===== src/rtl/bch_ecc_loader.sv =====
// Reads the stored BCH helper-data bytes back from byte-wide memory and presents
// {data, ecc} as one codeword over a valid/ready handshake.
//
// state   | meaning
// --------+------------------------------------------------------------
// S_IDLE  | waiting for start; data word latched on acceptance
// S_READ  | one memory read per cycle, LP_NBYTES reads back to back
// S_DRAIN | waiting for the remaining read responses to be captured
// S_VALID | codeword presented and held until the consumer takes it
module bch_ecc_loader #(
    parameter int C_DATA_BITS     = 4,
    parameter int C_ECC_BITS      = 20,
    parameter int C_MEM_ADDR_SIZE = 10,
    parameter int C_MEM_DATA_SIZE = 8,
    parameter int C_BASE_ADDR     = 0,
    parameter int C_MEM_LAT       = 1
) (
    input  logic                              I_clk,
    input  logic                              I_rstn,
    input  logic                              I_start,
    input  logic [C_DATA_BITS-1:0]            I_data,
    output logic [C_MEM_ADDR_SIZE-1:0]        O_mem_raddr,
    output logic                              O_ren,
    input  logic [C_MEM_DATA_SIZE-1:0]        I_mem_rdata,
    output logic [C_DATA_BITS+C_ECC_BITS-1:0] O_codeword,
    output logic                              O_valid,
    input  logic                              I_ready,
    output logic                              O_busy
);

    localparam int LP_NBYTES = (C_ECC_BITS + C_MEM_DATA_SIZE - 1) / C_MEM_DATA_SIZE;
    localparam int LP_CW     = (LP_NBYTES > 1) ? $clog2(LP_NBYTES) : 1;

    typedef enum logic [1:0] {
        S_IDLE  = 2'd0,
        S_READ  = 2'd1,
        S_DRAIN = 2'd2,
        S_VALID = 2'd3
    } state_t;

    state_t                       state_q, state_d;
    logic [LP_CW-1:0]             rd_left_q;
    logic [LP_CW-1:0]             cap_idx_q;
    logic [C_MEM_ADDR_SIZE-1:0]   raddr_q;
    logic [C_MEM_LAT-1:0]         ren_pipe_q;
    logic [C_DATA_BITS-1:0]       data_q;
    logic [C_ECC_BITS-1:0]        ecc_q;
    logic [C_ECC_BITS-1:0]        cap_mask;
    logic [C_ECC_BITS-1:0]        rdata_rep;
    logic                         start_acc;
    logic                         issue;
    logic                         cap_en;
    logic                         cap_last;

    assign issue     = (state_q == S_READ);
    assign start_acc = (state_q == S_IDLE) && I_start;
    assign cap_en    = ren_pipe_q[C_MEM_LAT-1];
    assign cap_last  = cap_en && (cap_idx_q == LP_CW'(LP_NBYTES - 1));

    // Each ECC bit knows which byte slot and which byte lane feeds it; bits of
    // the last byte above C_ECC_BITS simply have no destination.
    for (genvar b = 0; b < C_ECC_BITS; b++) begin : g_bit
        assign rdata_rep[b] = I_mem_rdata[b % C_MEM_DATA_SIZE];
        assign cap_mask[b]  = cap_en && (cap_idx_q == LP_CW'(b / C_MEM_DATA_SIZE));
    end

    always_comb begin
        state_d = state_q;
        case (state_q)
            S_IDLE:  if (I_start)          state_d = S_READ;
            S_READ:  if (rd_left_q == '0)  state_d = S_DRAIN;
            S_DRAIN: if (cap_last)         state_d = S_VALID;
            S_VALID: if (I_ready)          state_d = S_IDLE;
            default:                       state_d = S_IDLE;
        endcase
    end

    always_ff @(posedge I_clk) begin
        if (!I_rstn) begin
            state_q    <= S_IDLE;
            rd_left_q  <= '0;
            cap_idx_q  <= '0;
            raddr_q    <= '0;
            ren_pipe_q <= '0;
            data_q     <= '0;
            ecc_q      <= '0;
        end else begin
            state_q <= state_d;
            // Delayed read enable marks the cycle each response is on the bus.
            ren_pipe_q[0] <= issue;
            for (int i = 1; i < C_MEM_LAT; i++) begin
                ren_pipe_q[i] <= ren_pipe_q[i-1];
            end
            if (start_acc) begin
                data_q    <= I_data;
                ecc_q     <= '0;
                rd_left_q <= LP_CW'(LP_NBYTES - 1);
                cap_idx_q <= '0;
                raddr_q   <= C_MEM_ADDR_SIZE'(C_BASE_ADDR);
            end
            if (issue) begin
                raddr_q   <= raddr_q + C_MEM_ADDR_SIZE'(1);
                rd_left_q <= rd_left_q - LP_CW'(1);
            end
            if (cap_en) begin
                ecc_q     <= (ecc_q & ~cap_mask) | (rdata_rep & cap_mask);
                cap_idx_q <= cap_idx_q + LP_CW'(1);
            end
        end
    end

    assign O_ren       = issue;
    assign O_mem_raddr = issue ? raddr_q : '0;
    assign O_valid     = (state_q == S_VALID);
    assign O_busy      = (state_q != S_IDLE);
    assign O_codeword  = {data_q, ecc_q};

endmodule


===== config.mk =====
export PLATFORM = ihp-sg13g2
export DESIGN_NAME = bch_ecc_loader
export DESIGN_NICKNAME = d
export VERILOG_FILES = /design/src/rtl/bch_ecc_loader.sv
export SDC_FILE = /design/constraint.sdc
export NUM_CORES = 1
export LEC_CHECK = 0
export ABC_CLOCK_PERIOD_IN_PS = 1100
export BUFFER_PORTS_ARGS = -buffer_cell sg13g2_buf_4
export CAP_MARGIN = 10
export CELL_PAD_IN_SITES_DETAIL_PLACEMENT = 0
export CELL_PAD_IN_SITES_GLOBAL_PLACEMENT = 1
export CORE_ASPECT_RATIO = 1.2
export CORE_MARGIN = 24
export CORE_UTILIZATION = 40
export DETAILED_ROUTE_END_ITERATION = 7
export PLACE_DENSITY_LB_ADDON = 0.1
export SLEW_MARGIN = 20
export SYNTH_ARGS = -nofsm -noshare
export SYNTH_HDL_FRONTEND = slang
export SYNTH_SLANG_ARGS = --single-unit

===== constraint.sdc =====
create_clock -name I_clk -period 1.1 [get_ports I_clk]
set_input_delay 0 -clock I_clk [delete_from_list [all_inputs] [get_ports I_clk]]
set_output_delay 0 -clock I_clk [all_outputs]
set_load 0.01 [all_outputs]

===== ihp-sg13g2_excerpts/config.mk =====
# Some lines of ihp-sg13g2/config.mk
# The design's config.mk overrides what is set with ?=.
export DONT_USE_CELLS += \
sg13g2_lgcp_1 \
sg13g2_sighold \
sg13g2_slgcp_1 \
sg13g2_dfrbp_2
export IO_PLACER_V ?= Metal2
export IO_PLACER_H ?= Metal3
export MIN_ROUTING_LAYER    ?= Metal2
export MAX_ROUTING_LAYER    ?= Metal5

===== ihp-sg13g2_excerpts/tech.lef =====
# Some lines of ihp-sg13g2/lef/sg13g2_tech.lef
LAYER Metal1
  TYPE ROUTING ;
  DIRECTION HORIZONTAL ;
  PITCH 0.42 ;
  WIDTH 0.16 ;
END Metal1
LAYER Metal2
  TYPE ROUTING ;
  DIRECTION VERTICAL ;
  PITCH 0.48 ;
  WIDTH 0.20 ;
END Metal2
LAYER Metal3
  TYPE ROUTING ;
  DIRECTION HORIZONTAL ;
  PITCH 0.42 ;
  WIDTH 0.20 ;
END Metal3
LAYER Metal4
  TYPE ROUTING ;
  DIRECTION VERTICAL ;
  PITCH 0.48 ;
  WIDTH 0.20 ;
END Metal4
LAYER Metal5
  TYPE ROUTING ;
  DIRECTION HORIZONTAL ;
  PITCH 0.42 ;
  WIDTH 0.20 ;
END Metal5
# Some lines of ihp-sg13g2/lef/sg13g2_stdcell.lef
SITE CoreSite
  CLASS CORE ;
  SIZE 0.48 BY 3.78 ;
END CoreSite

===== ihp-sg13g2_excerpts/setRC.tcl =====
# Some lines of ihp-sg13g2/setRC.tcl
# kohm/um and pF/um, for estimates until the routed wires are extracted.
set_layer_rc -layer Metal2 -resistance 2.53519E-03 -capacitance 1.69121E-04
set_layer_rc -layer Metal3 -resistance 1.54329E-03 -capacitance 1.82832E-04
set_layer_rc -layer Metal4 -resistance 6.31424E-04 -capacitance 1.66454E-04
set_layer_rc -layer Metal5 -resistance 6.84051E-04 -capacitance 8.57431E-05
set_wire_rc -signal -resistance 2.07259E-03 -capacitance 1.73072E-04
set_wire_rc -clock -resistance 2.48603E-03 -capacitance 1.44812E-04

===== ihp-sg13g2_excerpts/cells.lib =====
/* Parts of the Liberty data used for synthesis and timing (excerpt, values as in the source).
   Cells: for some kinds of gate, the type with the most instances after synthesis of the first run.
   It also covers part of the worst setup path after synthesis of the first run. Some of that path's
   arcs have their delay table, with only the index points near the path's slews and loads. Further
   tables are examples, with their first few index points only. Other cells, attributes and tables
   are omitted. */
/* ihp-sg13g2/lib/sg13g2_stdcell_typ_1p20V_25C.lib */
library (sg13g2_stdcell_typ_1p20V_25C) {
  delay_model : table_lookup;
  capacitive_load_unit (1,pf);
  leakage_power_unit : "1pW";
  time_unit : "1ns";
  voltage_unit : "1V";
  nom_temperature : 25;
  nom_voltage : 1.2;
  operating_conditions (sg13g2_stdcell_typ_1p20V_25C) {
    process : 1;
    temperature : 25;
    voltage : 1.2;
  }
  power_lut_template (POWER_7x7ds1) {
    variable_1 : input_transition_time;
    variable_2 : total_output_net_capacitance;
  }
  lu_table_template (TIMING_DELAY_7x7ds1) {
    variable_1 : input_net_transition;
    variable_2 : total_output_net_capacitance;
  }
  power_lut_template (passive_POWER_7x1ds1) {
    variable_1 : input_transition_time;
  }
  cell (sg13g2_a21oi_1) {
    area : 9.072;
    cell_leakage_power : 114.477;
    pin (Y) {
      direction : "output";
      function : "!((A1*A2)+B1)";
      internal_power () {
        related_pin : "B1";
        rise_power (POWER_7x7ds1) {
          index_1 ("0.0186, 0.0966");
          index_2 ("0.001, 0.0234, 0.039");
          values ( \
            "0.00220478, 0.00264468, 0.0026041", \
            "0.00214634, 0.00240001, 0.00244723" \
          );
        }
      }
    }
    pin (A1) {
      direction : "input";
      capacitance : 0.00301392;
      rise_capacitance : 0.00298592;
      fall_capacitance : 0.00304192;
    }
    pin (A2) {
      direction : "input";
      capacitance : 0.00304949;
      rise_capacitance : 0.00309582;
      fall_capacitance : 0.00300316;
    }
    pin (B1) {
      direction : "input";
      capacitance : 0.00287829;
      rise_capacitance : 0.0029488;
      fall_capacitance : 0.00280779;
    }
  }
  cell (sg13g2_and2_1) {
    area : 9.072;
    pin (X) {
      direction : "output";
      function : "(A*B)";
      timing () {
        related_pin : "B";
        timing_sense : positive_unate;
        timing_type : combinational;
        cell_fall (TIMING_DELAY_7x7ds1) {
          index_1 ("0.0186, 0.0966");
          index_2 ("0.001, 0.0234");
          values ( \
            "0.0614448, 0.117965", \
            "0.0973659, 0.155017" \
          );
        }
      }
    }
    pin (A) {
      direction : "input";
      capacitance : 0.00254256;
      rise_capacitance : 0.00254437;
      fall_capacitance : 0.00254074;
    }
    pin (B) {
      direction : "input";
      capacitance : 0.00253612;
      rise_capacitance : 0.0025895;
      fall_capacitance : 0.00248274;
    }
  }
  cell (sg13g2_buf_8) {
    area : 23.5872;
    pin (X) {
      direction : "output";
      function : "A";
      timing () {
        related_pin : "A";
        timing_sense : positive_unate;
        timing_type : combinational;
        cell_fall (TIMING_DELAY_7x7ds1) {
          index_1 ("0.0186, 0.0966, 0.174");
          index_2 ("0.001, 0.1872, 0.312");
          values ( \
            "0.0630408, 0.128584, 0.164302", \
            "0.100198, 0.166951, 0.202729", \
            "0.124937, 0.193854, 0.229647" \
          );
        }
      }
    }
    pin (A) {
      direction : "input";
      capacitance : 0.00856578;
      rise_capacitance : 0.00870885;
      fall_capacitance : 0.00842272;
    }
  }
  cell (sg13g2_dfrbpq_1) {
    area : 48.9888;
    cell_leakage_power : 510.516;
    pin (Q) {
      direction : "output";
      function : "IQ";
      timing () {
        related_pin : "CLK";
        timing_sense : non_unate;
        timing_type : rising_edge;
        cell_rise (TIMING_DELAY_7x7ds1) {
          index_1 ("0.0186, 0.0966");
          index_2 ("0.0234, 0.039");
          values ( \
            "0.221556, 0.264872", \
            "0.259702, 0.303134" \
          );
        }
      }
    }
    pin (CLK) {
      direction : "input";
      capacitance : 0.00276968;
      rise_capacitance : 0.00296935;
      fall_capacitance : 0.00253673;
      internal_power () {
        rise_power (passive_POWER_7x1ds1) {
          index_1 ("0.0186, 0.0966, 0.174");
          values ( \
            "0.0110468, 0.0106605, 0.0106869" \
          );
        }
      }
    }
    pin (D) {
      direction : "input";
      capacitance : 0.00141962;
      rise_capacitance : 0.00140953;
      fall_capacitance : 0.00142972;
    }
    pin (RESET_B) {
      direction : "input";
      capacitance : 0.00508666;
      rise_capacitance : 0.00509659;
      fall_capacitance : 0.00507838;
    }
    ff (IQ,IQN) {
      clear : "RESET_B'";
      clocked_on : "CLK";
      next_state : "D";
    }
  }
  cell (sg13g2_nand2_1) {
    area : 7.2576;
    cell_leakage_power : 81.2456;
    pin (Y) {
      direction : "output";
      function : "!(A*B)";
    }
    pin (A) {
      direction : "input";
      capacitance : 0.00288593;
      rise_capacitance : 0.00292764;
      fall_capacitance : 0.00284422;
    }
    pin (B) {
      direction : "input";
      capacitance : 0.00297812;
      rise_capacitance : 0.00309603;
      fall_capacitance : 0.0028602;
    }
  }
  cell (sg13g2_nand2b_2) {
    area : 14.5152;
    pin (Y) {
      direction : "output";
      function : "!(!A_N*B)";
      timing () {
        related_pin : "A_N";
        timing_sense : positive_unate;
        timing_type : combinational;
        cell_rise (TIMING_DELAY_7x7ds1) {
          index_1 ("0.0186, 0.0966, 0.174, 0.3294");
          index_2 ("0.001, 0.0468");
          values ( \
            "0.0679004, 0.13623", \
            "0.107314, 0.176272", \
            "0.133942, 0.204032", \
            "0.172589, 0.24539" \
          );
        }
      }
    }
    pin (A_N) {
      direction : "input";
      capacitance : 0.00219968;
      rise_capacitance : 0.00223209;
      fall_capacitance : 0.00216728;
    }
    pin (B) {
      direction : "input";
      capacitance : 0.00561566;
      rise_capacitance : 0.00570838;
      fall_capacitance : 0.00552294;
    }
  }
  cell (sg13g2_nor2_1) {
    area : 7.2576;
    pin (Y) {
      direction : "output";
      function : "!(A+B)";
      timing () {
        related_pin : "B";
        timing_sense : negative_unate;
        timing_type : combinational;
        cell_fall (TIMING_DELAY_7x7ds1) {
          index_1 ("0.0966, 0.174");
          index_2 ("0.001, 0.0234, 0.039");
          values ( \
            "0.0431965, 0.119781, 0.157191", \
            "0.0545436, 0.154157, 0.198188" \
          );
        }
      }
    }
    pin (A) {
      direction : "input";
      capacitance : 0.00304068;
      rise_capacitance : 0.00301218;
      fall_capacitance : 0.00306918;
    }
    pin (B) {
      direction : "input";
      capacitance : 0.00291906;
      rise_capacitance : 0.00299277;
      fall_capacitance : 0.00284534;
    }
  }
}

---- Word level (Yosys, flattened, before mapping) ----
Index checks and enable logic that the tools add are counted.
word-level totals
  flip-flop bits (word level) ............. 41
  bits of input ports ..................... 16
  logic and storage cells ................. 48
cells by class
  add/sub/neg operators ................... 3
  equal/unequal tests ..................... 9
  multiplexer cells ....................... 14
  bitwise gates (word level) .............. 4
  reductions and logical operators ........ 11
operators with widths
  cell                                                    count
  bitwise AND 20 bit                                      2
  2-to-1 mux 20 bit                                       2
  2-to-1 mux 10 bit                                       3
  inverter 20 bit                                         1
  bitwise OR 20 bit                                       1
  2-to-1 mux 2 bit                                        8
  adder 10 x 1 -> 10 bit (second input constant)          1
  one-hot mux 2 bit (4 select lines)                      1
  == test 2 bit (second input constant)                   3
  zero test 2 bit                                         3
  nonzero test 2 bit                                      3
  == test 2 x 1 -> 1 bit (second input constant)          2
  logical AND 1 bit                                       4
  inequality test 2 x 1 -> 1 bit (second input constant)  2
  inequality test 2 bit (second input constant)           2
  AND reduction 4 bit                                     1
  adder 2 x 1 -> 2 bit (second input constant)            1
  subtractor 2 x 1 -> 2 bit (second input constant)       1

---- Longest topological paths before layout ----
Gate-level depths: netlist of the first run.
  word-level depth ........................ 6
  depth in mapped cells ................... 6
  depth with buffers taken out ............ 5

---- Least setup slack after synthesis of the first run ----
No wires, ideal clock.
  kind .................................... flip-flop to flip-flop
  start ................................... register state_q[1]
  end ..................................... register raddr_q[4]
  setup time .............................. 0.124 ns
  data arrival time ....................... 0.771 ns
  data required time ...................... 0.976 ns
  slack ................................... 0.206 ns
  stages on the path, launching flop included .. 7
  buffers on the path ..................... 1
  clock period less this slack ............ 0.894 ns
  path through ............................ dfrbpq_1 > nand2b_2 > inv_2 > buf_8 > and2_1 > a221oi_1 > nor2_1
between the ends
  elaborated cells on any way between the ends .. 5
  those cells by class .................... eq/ne: 1; mux: 1; reduce/logical: 3
RTL lines
  what                                                            RTL line  source
  start: declaration                                              41        state_t state_q, state_d;
  start signal: assignment                                        88        state_q <= state_d;
  == test 2 x 1 -> 1 bit (*)                                      55        assign issue = (state_q == S_READ);
  net O_ren                                                       23        output logic O_ren,
  2-to-1 mux 10 bit / nonzero test 2 bit (equally long branches)  n/a
  end signal: assignment                                          99        raddr_q <= C_MEM_ADDR_SIZE'(C_BASE_ADDR);
  end signal: assignment                                          102       raddr_q <= raddr_q + C_MEM_ADDR_SIZE'(1);
  end: declaration                                                44        logic [C_MEM_ADDR_SIZE-1:0] raddr_q;
Mark *: on every way through the listed nets, which the timed path passes. The rest lies on a longest branch.
A chain may end at the register's enable or synchronous reset.

---- Worst setup path after layout of the first run ----
  start ................................... register state_q[1]
  end ..................................... output port O_mem_raddr[7]
between the ends
  word-level cells in the longest chain between the ends .. 2
RTL lines
  what                    RTL line  source
  == test 2 x 1 -> 1 bit  55
  2-to-1 mux 10 bit       113       assign O_mem_raddr = issue ? raddr_q : '0;
  end: declaration        22        output logic [C_MEM_ADDR_SIZE-1:0] O_mem_raddr,
Every way passes these cells.

---- Use of the excerpt's cells after synthesis of the first run ----
cells by type
  library cell                   count  area of all instances (µm²)
  dfrbpq_1                       41     2,008.5
  a21oi_1                        37     335.7
  nand2_1                        35     254.0
  nor2_1                         16     116.1
  and2_1                         9      81.6
  buf_8                          1      23.6
  nand2b_2                       1      14.5
  types not in the excerpt (27)  80     816.4
  all cells                      220    3,650.5

---- Cell delays on the worst setup path before layout of the first run ----
No wires, ideal clock.
start of the path
  kind .................................... flip-flop to flip-flop
  clock arrival at the launching flip-flop .. 0.0000 ns
arcs
  library cell  pins    transitions  input transition (ns)  load (pF)  cell delay (ns)
  dfrbpq_1      CLK->Q  rise->rise   0.0000                 0.0257     0.2189
  nand2b_2      A_N->Y  rise->rise   0.1125                 0.0186     0.1394
  inv_2         A->Y    rise->fall   0.0580                 0.0164     0.0490
  buf_8         A->X    fall->fall   0.0374                 0.0337     0.0835
  and2_1        B->X    fall->fall   0.0287                 0.0130     0.0963
  a221oi_1      B2->Y   fall->rise   0.0503                 0.0030     0.1369
  nor2_1        B->Y    rise->fall   0.1085                 0.0014     0.0465
at the end point
  data arrival time ....................... 0.7706 ns
  data required time ...................... 0.9763 ns
  slack ................................... 0.2057 ns

==> results of run 1 <==
-- area by class of cell --
| type | count | area share [%] |
|---|---|---|
| clock inverters | 7 | 0.737 |
| flip-flops and latches | 41 | 38.9 |
| inverters | 10 | 1.16 |
| multi-input cells | 158 | 28.5 |
| clock buffers | 9 | 2.53 |
| repair buffers | 90 | 22.4 |
| tie cells | 41 | 5.76 |
-- repair_timing --
item / in CTS / in global routing
hold buffers: 13 / 0
setup buffers: 4 / 1
gates resized for setup: 0 / 3
endpoints found under the hold margin: 27 / 0
gates cloned: 0 / 0
setup endpoints to repair: 4 / 11
pin swaps: 0 / 0
-- metrics by stage --
step                hold WS, ns  area, um2  power [mW]
floorplan                0.0865       3940        2.32
global placement          0.175       4740        2.46
detailed placement        0.177       4740        2.46
CTS                      0.0179       5150        3.19
global route             0.0281       5170        3.29
finish                   0.0355       5170        3.16
-- worst register-to-register path: stages (launching register included) --
cell,delay [ns]
dfrbpq_1,0.19
nand3_1,0.21
nor4_2,0.22
xor2_1,0.15
and3_1,0.12
-- power by group through the flow --
| stage | sequential, mW | combinational, mW | clock (mW) |
|---|---|---|---|
| 4_1_cts | 2.11 | 0.365 | 0.709 |
| 6_report | 2.12 | 0.367 | 0.681 |
| 2_1_floorplan | 2.14 | 0.186 | 0 |
| 3_3_place_gp | 2.14 | 0.323 | 0 |
| 5_1_grt | 2.12 | 0.410 | 0.763 |
| 3_5_place_dp | 2.14 | 0.325 | 0 |
-- cell families after synthesis --
kind of cell | synth area share (%)
simple gates | 25.9
compound gates | 12.1
flops | 55.0
buf+inv | 4.47
xor+xnor | 0.795
mux | 1.54
other cells | 0.199
-- state kept, by name (all words and copies together), names as in the netlist --
register / count
ecc_q: 20
raddr_q: 10
data_q: 4
cap_idx_q: 2
rd_left_q: 2
state_q: 2
cap_en: 1
-- synthesized netlist by cell type, types with 2 or more instances --
cell,instances
buf_4,2
nand3b_1,3
dfrbpq_1,41
inv_1,9
buf_2,2
a221oi_1,3
a21oi_1,37
nor3_1,2
nor2_2,3
buf_1,5
or2_2,2
nand2b_1,3
o21ai_1,4
nand3_1,24
nor2_1,16
nand4_1,3
and2_1,9
nand2_1,35
nor4_1,2
-- layer usage --
layer   part of all wire [%]  wire (um)  vias up  track usage (%)
Metal4                   1.6        124        0                0
Metal2                    62       4790      780             15.7
Metal5                     0          0        -                0
Metal3                    37       2830       18             6.97
Metal1                     -          -     1015                -
-- path summary, 6_finish.rpt --
path	slack, ns	start	to	cells after the start
min reg2reg	0.30	ecc_q[19]$_SDFFE_PN0P_	ecc_q[19]$_SDFFE_PN0P_	2
max	0.08	state_q[1]$_SDFFE_PN0P_	O_mem_raddr[7]	5
min	0.04	I_ready	state_q[1]$_SDFFE_PN0P_	4
max reg2reg	0.09	raddr_q[1]$_SDFFE_PN0P_	raddr_q[8]$_SDFFE_PN0P_	4
==> results by group, run 1 <==
Timing
  • Setup_tns: 0 ns
  • Worst slew margin: 90.6%
  • Skew final: 0.00322 ns
  • Final hold vios: 0
  • Max-slew violation count: 0
  • Max Clk Rate: 0.982 GHz
  • RSZ-0062 raised after global routing: yes
  • Post-route minimum period: 1.02 ns
  • Fin crit share: 92.6%
  • Setup violators final: 0
  • Setup WS post-layout: 0.0815 ns
  • Actual slew at the worst max-slew pin: 0.235 ns
  • Max-fanout violation count: 0

Floorplanning
  • Core Area: 8870 um2
  • Die H: 153 um
  • Tap cells: 0
  • Die Wd: 135 um
  • Row count: 27
  • Die ar.: 20600 um2
  • Starting Density: 41.2%
  • Number of I/O pins: 53

Final layout
  • Fill cells: 503
  • Most frequent cells in the layout: buf_4 (62), tiehi (41), dfrbpq_1 (39)
  • Final core utilization: 58.3%
  • Layout area overhead: 41.6%
  • NumNets Final: 367
  • Share of layout cells above drive strength 1: 21.3%
  • Diode count: 0
  • Final cell count without fillers: 356
  • Most common cell after layout, fill and taps aside: buf_4
  • Register area: 2010 um2
  • Multi-input gate area: 1470 um2

Global routing
  • Number of antenna violations at the first check in global routing: 0
  • Largest net degree at the start of global routing: 9
  • GRT Util Overall: 5.44%
  • Total grt overflow: 0
  • Number of global-route vias before repair: 1862
  • First-pass GRT wire length: 12200 um

Clock tree
  • Cts bufs inserted: 9
  • Sink Count: 41
  • Clock-pin slew on the worst setup and hold paths: 0.05 ns
  • Clk root buf: buf_4
  • Worst-skew pair later-pin latency: 0.23 ns
  • H-Tree Depth: 3
  • CTS Buffer Depth: 2
  • CTS tree: done

Placed design
  • Placed insts: 322
  • RD Place Congestion: 0.470
  • Worst slack at placement: 0.0713 ns
  • Post-DP HPWL: 6080 um
  • Port bufs: 52

Logic synthesis
  • Yosys cell types: 34
  • Synth Instances: 220
  • Syn Area/Cell: 16.6 um2
  • Synth Warn #: 1
  • Yosys top cell area share: 55.0%
  • Synth Register Bits: 41
  • Synth area leader: dfrbpq_1
  • Register area share after synthesis: 55.0%
  • Area contributors post-synth: dfrbpq_1 (55%), a21oi_1 (9.2%), nand2_1 (7.0%), nand3_1 (6.0%), nor2_1 (3.2%)
  • Mapped Area: 3650 um2
  • Post-synth top flop: dfrbpq_1

Power and ir drop
  • Net Sw Power: 0.588 mW
  • Sw frac: 18.6%
  • Maximum VDD drop: 0.00994 V
  • Internal Power: 2.58 mW
  • Clock power share: 21.5%
  • Leakage power: 257 nW
  • Sequential power share: 66.9%
  • Power per standard cell area: 612 nW/um2
  • Comb pwr share: 11.6%

Setup path
  • Critical Path RT: 1.10 ns
  • Slowest CP cell: dfrbpq_2
  • Crit path max fanout: 6
  • Crit-path max cell delay: 0.22 ns
  • Critical path arrival: 1.02 ns
  • CP Capture Type: output port
  • Crit path max-delay family: buffers and inverters
  • Most used cell along the critical path: buf_1
  • Worst Path Buf+Inv: 3
  • Worst setup SP type: flip-flop
  • Worst path cell trace: nand2b_2 -> buf_1 -> buf_1 -> nor2_1 -> buf_4
  • Critical path class: reg2out

Route
  • Final wirelength: 7750 um
  • Antenna-violating nets left: 0
  • Vias per std cell: 5.09
  • Number of iterations in the first detailed-routing pass: 4
  • Remaining DRCs: 0
  • WL/cell: 21.8 um
  • Initial drt markers: 111
  • Vias: 1813

Hold path
  • Hold WC Path Type: in2reg

Flow run
  • Max-Cap Viols: 0

Status
  • Status: finished, final reports clean
No activity file was read; power rests on OpenSTA's default activity.
==> inputs of run 2 (changes only) <==
--- a/constraint.sdc
+++ b/constraint.sdc
@@ -3,2 +3,2 @@
 set_output_delay 0 -clock I_clk [all_outputs]
-set_load 0.01 [all_outputs]
+set_load 0.005 [all_outputs]
==> results by group, run 2 (same netlist as run 1, synthesis figures left out) <==
Setup path
  • Critical Path RT: 1.21 ns (+0.11 ns)
  • Worst path cell trace: nand3_1 -> nor4_2 -> xor2_1 -> and3_1
  • Critical path startpoint: raddr_q[1]$_SDFFE_PN0P_
  • Worst Reg-to-Reg Cells: 4 (unchanged)
  • Critical path class: reg2reg
  • RR Startpoint: raddr_q[1]$_SDFFE_PN0P_
  • CP endpoint: raddr_q[8]$_SDFFE_PN0P_
  • R2r setup slk: 0.09 ns (about the same)
  • Slowest CP cell: nor4_2
  • Crit-path max cell delay: 0.22 ns (about the same)
  • Crit path max fanout: 5 (-1)
  • Worst Path Buf+Inv: 0 (-3)
  • CP Capture Type: flip-flop
  • Reg-to-reg endpoint: raddr_q[8]$_SDFFE_PN0P_
  • Worst setup SP type: flip-flop
  • Crit path depth: 4 (-1)
  • Crit path max-delay family: simple AND/OR/NAND/NOR gates
  • Critical path arrival: 1.13 ns (+0.11 ns)

Clock tree
  • CTS Buffer Depth: 2 (unchanged)
  • Worst-skew pair later-pin latency: 0.23 ns (about the same)
  • Sink Count: 41 (unchanged)
  • CTS tree: done
  • Cts bufs inserted: 9 (unchanged)
  • H-Tree Depth: 3 (unchanged)
  • Clock-pin slew on the worst setup and hold paths: 0.05 ns (about the same)
  • Clk root buf: buf_4

Floorplanning
  • Die Wd: 135 um (unchanged)
  • Tap cells: 0 (unchanged)
  • Die H: 153 um (unchanged)
  • Die ar.: 20600 um2 (unchanged)
  • Core Area: 8870 um2 (unchanged)
  • Starting Density: 41.2% (unchanged)
  • Number of I/O pins: 53 (unchanged)
  • Row count: 27 (unchanged)

Timing
  • Actual slew at the worst max-slew pin: 0.235 ns (-0.00000167 ns)
  • Post-route minimum period: 1.01 ns (-0.00778 ns)
  • Fin crit share: 91.9% (-0.71 points)
  • Max-fanout violation count: 0 (unchanged)
  • Setup violators final: 0 (unchanged)
  • Final hold vios: 0 (unchanged)
  • RSZ-0062 raised after global routing: yes
  • Max Clk Rate: 0.989 GHz (+0.77%)
  • Max-slew violation count: 0 (unchanged)
  • Worst slew margin: 90.6% (about the same)
  • Worst hold margin: 0.0349 ns (-0.000549 ns)
  • Skew final: 0.00306 ns (-0.000153 ns)

Power and ir drop
  • Final Total Pwr: 3.16 mW (-0.19%)
  • Comb pwr share: 11.4% (-0.2 points)
  • Net Sw Power: 0.582 mW (-1.0%)
  • Maximum VDD drop: 0.00994 V (about the same)
  • Clock power share: 21.6% (about the same)
  • Leakage power: 256 nW (-0.40%)
  • Internal Power: 2.58 mW (about the same)
  • Power per standard cell area: 609 nW/um2 (-0.47%)
  • Sequential power share: 67.0% (about the same)
  • Sw frac: 18.4% (-0.15 points)

Route
  • Number of iterations in the first detailed-routing pass: 4 (unchanged)
  • Vias: 1807 (-0.33%)
  • WL/cell: 21.8 um (+0.25%)
  • Final wirelength: 7770 um (+0.25%)
  • Remaining DRCs: 0 (unchanged)
  • Antenna-violating nets left: 0 (unchanged)
  • Initial drt markers: 101 (-9.0%)
  • Vias per std cell: 5.08 (-0.33%)

Global routing
  • Largest net degree at the start of global routing: 9 (unchanged)
  • Total grt overflow: 0 (unchanged)
  • GRT Util Overall: 5.44% (unchanged)
  • First-pass GRT wire length: 12200 um (unchanged)
  • Number of global-route vias before repair: 1862 (unchanged)
  • Number of antenna violations at the first check in global routing: 0 (unchanged)

Final layout
  • Most frequent cells in the layout: buf_4 (62), tiehi (41), dfrbpq_1 (39)
  • Diode count: 0 (unchanged)
  • Share of layout cells above drive strength 1: 21.9% (+0.56 points)
  • Final instance area: 5180 um2 (+0.28%)
  • Layout area overhead: 42.0%
  • Most flops, register: ecc_q
  • Final cell count without fillers: 356 (unchanged)
  • Leading registers by flop count: ecc_q (20), raddr_q (10), data_q (4)
  • NumNets Final: 367 (unchanged)
  • Most common cell after layout, fill and taps aside: buf_4
  • Max reg flops: 20 (unchanged)

Hold path
  • Hold WC Path Type: in2reg

Placed design
  • Placed insts: 322 (unchanged)
  • Placed cell area: 4740 um2 (unchanged)
  • Port bufs: 52 (unchanged)
  • RD Place Congestion: 0.470 (unchanged)
  • Post-DP HPWL: 6080 um (unchanged)

Status
  • Status: finished, final reports clean

Flow run
  • Max-Cap Viols: 0 (unchanged)
-- run 2: repair_timing --
| action | in CTS | in global routing |
|---|---|---|
| setup buffers | 4 | 1 |
| endpoints found under the hold margin | 27 | 0 |
| setup endpoints to repair | 4 | 11 |
| hold buffers | 13 | 0 |
| gates resized for setup | 0 | 5 |
-- run 2: how the worst min path moves through the flow --
stage	from	to	slack [ns]	depth (start not counted)
after floorplan	I_rstn	raddr_q[5]$_SDFFE_PN0P_	0.09	1
after global placement	I_mem_rdata[7]	ecc_q[7]$_SDFFE_PN0P_	0.18	3
after detailed placement	I_rstn	raddr_q[5]$_SDFFE_PN0P_	0.18	2
after CTS	I_ready	state_q[1]$_SDFFE_PN0P_	0.02	4
after global routing	I_ready	state_q[1]$_SDFFE_PN0P_	0.03	4
final	I_ready	state_q[1]$_SDFFE_PN0P_	0.03	4
-- run 2: final cells by class --
class	instances	area, um2
Sequential cell	41	2010
Multi-Input combinational cell	158	1490
Clock inverter	7	38.1
Fill cell	504	3680
Timing Repair Buffer	90	1160
Clock buffer	9	131
Inverter	10	59.9
Tie cell	41	298
-- run 2: power groups by stage --
| stage | registers [mW] | logic, mW | clock network (mW) |
|---|---|---|---|
| 2_1_floorplan | 2.13 | 0.183 | 0 |
| 3_3_place_gp | 2.14 | 0.316 | 0 |
| 3_5_place_dp | 2.14 | 0.318 | 0 |
| 4_1_cts | 2.11 | 0.358 | 0.709 |
| 5_1_grt | 2.12 | 0.404 | 0.763 |
| 6_report | 2.12 | 0.361 | 0.681 |
-- run 2: through the flow --
step | setup slack [ns] | TNS (ns) | utilization (%)
floorplan | 0.207 | 0 | -
global placement | 0.0825 | 0 | 53.4
detailed placement | 0.0713 | 0 | 53.4
CTS | 0.0524 | 0 | 58.1
global route | -0.0180 | -0.0338 | 58.5
finish | 0.0893 | 0 | 58.5
-- run 2: worst min-delay path, stage by stage --
cell     delay, ns
buf_4         0.07
nand2_1       0.05
a22oi_1       0.07
nor2_1        0.04
-- run 2: routing by layer --
layer   routed length [um]  track usage [%]  part of all wire [%]
Metal5                   0                0                     0
Metal3                2820             6.97                    36
Metal4                 110                0                   1.4
Metal2                4840             15.7                    62
==> inputs of run 3 (changes only) <==
Settings changed: ABC_AREA from default to 1.
==> results by group, run 3 <==
Logic synthesis
  • Post-synth top flop: dfrbpq_1
  • Count leader, synth: dfrbpq_1
  • Syn Area/Cell: 16.5 um2 (-0.69%)
  • Synth Register Bits: 41 (unchanged)
  • Synth Instances: 206 (-6.4%)
  • Area contributors post-synth: dfrbpq_1 (59%), nor2_1 (7.7%), a22oi_1 (6.7%), nand2_1 (4.9%), a21oi_1 (4.3%)
  • Yosys cell types: 24 (-29%)
  • Synth Warn #: 1 (unchanged)
  • Most frequent cells after synthesis: dfrbpq_1 (41), nor2_1 (36), inv_1 (24), nand2_1 (23), a22oi_1 (21)
  • Yosys top cell area share: 59.2% (+4.2 points)
  • Synth area leader: dfrbpq_1
  • Register area share after synthesis: 59.2% (+4.2 points)
  • Mapped Area: 3390 um2 (-7.0%)

Final layout
  • Final core utilization: 60.3% (+1.8 points)
  • Fill cells: 459 (-8.9%)
  • Layout area overhead: 46.7%
  • Diode count: 0 (unchanged)
  • Share of layout cells above drive strength 1: 22.9% (+0.99 points)
  • Max reg flops: 20 (unchanged)
  • Final cell count without fillers: 345 (-3.1%)
  • Most common cell after layout, fill and taps aside: buf_4
  • Most flops, register: ecc_q
  • NumNets Final: 356 (-3.0%)
  • Leading registers by flop count: ecc_q (20), raddr_q (10), data_q (4)
  • Most frequent cells in the layout: buf_4 (62), tiehi (41), dfrbpq_1 (39)

Global routing
  • Number of global-route vias before repair: 1794 (-3.7%)
  • Number of antenna violations at the first check in global routing: 0 (unchanged)
  • GRT Util Overall: 5.36% (-0.081 points)
  • First-pass GRT wire length: 11400 um (-6.3%)
  • Largest net degree at the start of global routing: 9 (unchanged)
  • Total grt overflow: 0 (unchanged)

Route
  • WL Metal4: 48 um (-56%)
  • Antenna-violating nets left: 0 (unchanged)
  • WL/cell: 20.8 um (-4.8%)
  • Vias: 1712 (-5.3%)
  • Metal3 Wirelength: 3050 um (+8.2%)
  • Remaining DRCs: 0 (unchanged)
  • Metal2 wire length: 4070 um (-16%)
  • Vias per std cell: 4.96 (-2.2%)
  • Initial drt markers: 66 (-35%)
  • Number of iterations in the first detailed-routing pass: 4 (unchanged)
  • Final wirelength: 7170 um (-7.8%)

Timing
  • Post-route minimum period: 1.03 ns (+0.0147 ns)
  • RSZ-0062 raised after global routing: yes
  • Final hold vios: 0 (unchanged)
  • Skew final: 0.00425 ns (+0.00118 ns)
  • Setup violators final: 0 (unchanged)
  • Setup_tns: 0 ns (unchanged)
  • Fin crit share: 93.2% (+1.3 points)
  • Actual slew at the worst max-slew pin: 0.224 ns (-0.0114 ns)
  • Max-slew violation count: 0 (unchanged)
  • Worst hold margin: 0.0315 ns (-0.00343 ns)
  • Max Clk Rate: 0.975 GHz (-1.4%)
  • Worst slew margin: 91.1% (+0.46 points)
  • Max-fanout violation count: 0 (unchanged)

Setup path
  • Critical path arrival: 1.14 ns (about the same)
  • Reg-to-reg endpoint: raddr_q[8]$_SDFFE_PN0P_
  • Worst setup SP type: flip-flop
  • Worst Reg-to-Reg Cells: 8 (+4)
  • CP Capture Type: flip-flop
  • RR Startpoint: raddr_q[1]$_SDFFE_PN0P_
  • Crit path max fanout: 4 (-1)
  • Critical path class: reg2reg
  • R2r setup slk: 0.07 ns (about the same)
  • Critical Path RT: 1.22 ns (about the same)

Clock tree
  • CTS Buffer Depth: 2 (unchanged)
  • Cts bufs inserted: 9 (unchanged)
  • Worst-skew pair later-pin latency: 0.24 ns (about the same)
  • H-Tree Depth: 3 (unchanged)
  • CTS tree: done
  • Clock-pin slew on the worst setup and hold paths: 0.05 ns (about the same)
  • Sink Count: 41 (unchanged)
  • Clk root buf: buf_4

Floorplanning
  • Die ar.: 19700 um2 (-4.7%)
  • Row count: 26 (-3.7%)
  • Core Area: 8260 um2 (-6.9%)
  • Number of I/O pins: 53 (unchanged)
  • Die H: 149 um (-2.4%)
  • Tap cells: 0 (unchanged)
  • Starting Density: 41.1% (-0.050 points)
  • Die Wd: 132 um (-2.3%)

Placed design
  • Placed insts: 307 (-4.7%)
  • Post-DP HPWL: 5470 um (-10%)
  • RD Place Congestion: 0.499 (+6.1%)
  • Port bufs: 52 (unchanged)

Power and ir drop
  • Leakage power: 233 nW (-8.7%)
  • Power per standard cell area: 750 nW/um2 (+23%)
  • Maximum VDD drop: 0.0105 V (+5.9%)

Flow run
  • Max-Cap Viols: 0 (unchanged)

Hold path
  • Hold_sp: I_start
  • Hold Path End: state_q[0]$_SDFFE_PN0P_
  • Hold WC Path Type: in2reg
  • Hold Path Cell Cnt: 3 (-1)

Status
  • Status: finished, final reports clean
[run 3: worst max path at each step]
stage,from,end,slack [ns],cells after the start
6_report,raddr_q[1]$_SDFFE_PN0P_,raddr_q[8]$_SDFFE_PN0P_,0.07,8
5_1_grt,raddr_q[1]$_SDFFE_PN0P_,raddr_q[9]$_SDFFE_PN0P_,-0.05,8
4_1_cts,state_q[0]$_SDFFE_PN0P_,O_mem_raddr[6],0.0008,6
3_5_place_dp,raddr_q[0]$_SDFFE_PN0P_,raddr_q[7]$_SDFFE_PN0P_,0.06,7
3_3_place_gp,raddr_q[0]$_SDFFE_PN0P_,raddr_q[7]$_SDFFE_PN0P_,0.08,7
2_1_floorplan,raddr_q[0]$_SDFFE_PN0P_,raddr_q[9]$_SDFFE_PN0P_,0.12,8
[run 3: cells by family after synthesis]
kind of cell    synth area share [%]
compound gates                  16.1
other cells                    0.214
simple gates                    18.7
buf+inv                         5.83
flops                           59.2
[run 3: what timing repair did]
item / in CTS / in global routing
setup buffers: 0 / 9
endpoints found under the hold margin: 24 / 0
hold buffers: 13 / 0
resized for setup: 1 / 11
endpoints found under the setup margin: 6 / 19
pin swaps: 0 / 5
[run 3: report_power, final]
part / switching (mW) / total, mW / internal (mW)
registers: 0.0596 / 2.27 / 2.21
logic: 0.444 / 0.783 / 0.339
clock network: 0.358 / 0.678 / 0.319
[run 3: stage by stage]
step           instance area [um2]  total power [mW]  setup WS (ns)
2_1_floorplan                 3690              2.68          0.119
3_3_place_gp                  4500              3.00         0.0816
3_5_place_dp                  4500              3.00         0.0607
4_1_cts                       4880              3.71       0.000798
5_1_grt                       4980              3.94        -0.0532
6_report                      4980              3.73         0.0746
[run 3: worst max-delay path: stages (launching register included)]
cell and delay (ns):
dfrbpq_2 0.20, nand2_2 0.07, nor3_2 0.13, nand3_1 0.13
nor2b_2 0.08, nand3_1 0.12, buf_1 0.10, nand2_2 0.03
nor3_2 0.03
[run 3: per-layer routing]
metal,global-route usage (%),vias up,share of wire [%]
Metal1,-,958,-
Metal2,14.0,746,57
Metal3,8.17,8,43
Metal4,0,0,0.67
Metal5,0,-,0
[run 3: cell type report]
type / count / area, um2 / share of cell area (%)
repair buffers: 90 / 1160 / 23.3
clock inverters: 7 / 38.1 / 0.765
inverters: 25 / 143 / 2.88
tie cells: 41 / 298 / 5.98
flip-flops and latches: 41 / 2010 / 40.4
multi-input cells: 132 / 1200 / 24.0
clock buffers: 9 / 131 / 2.62
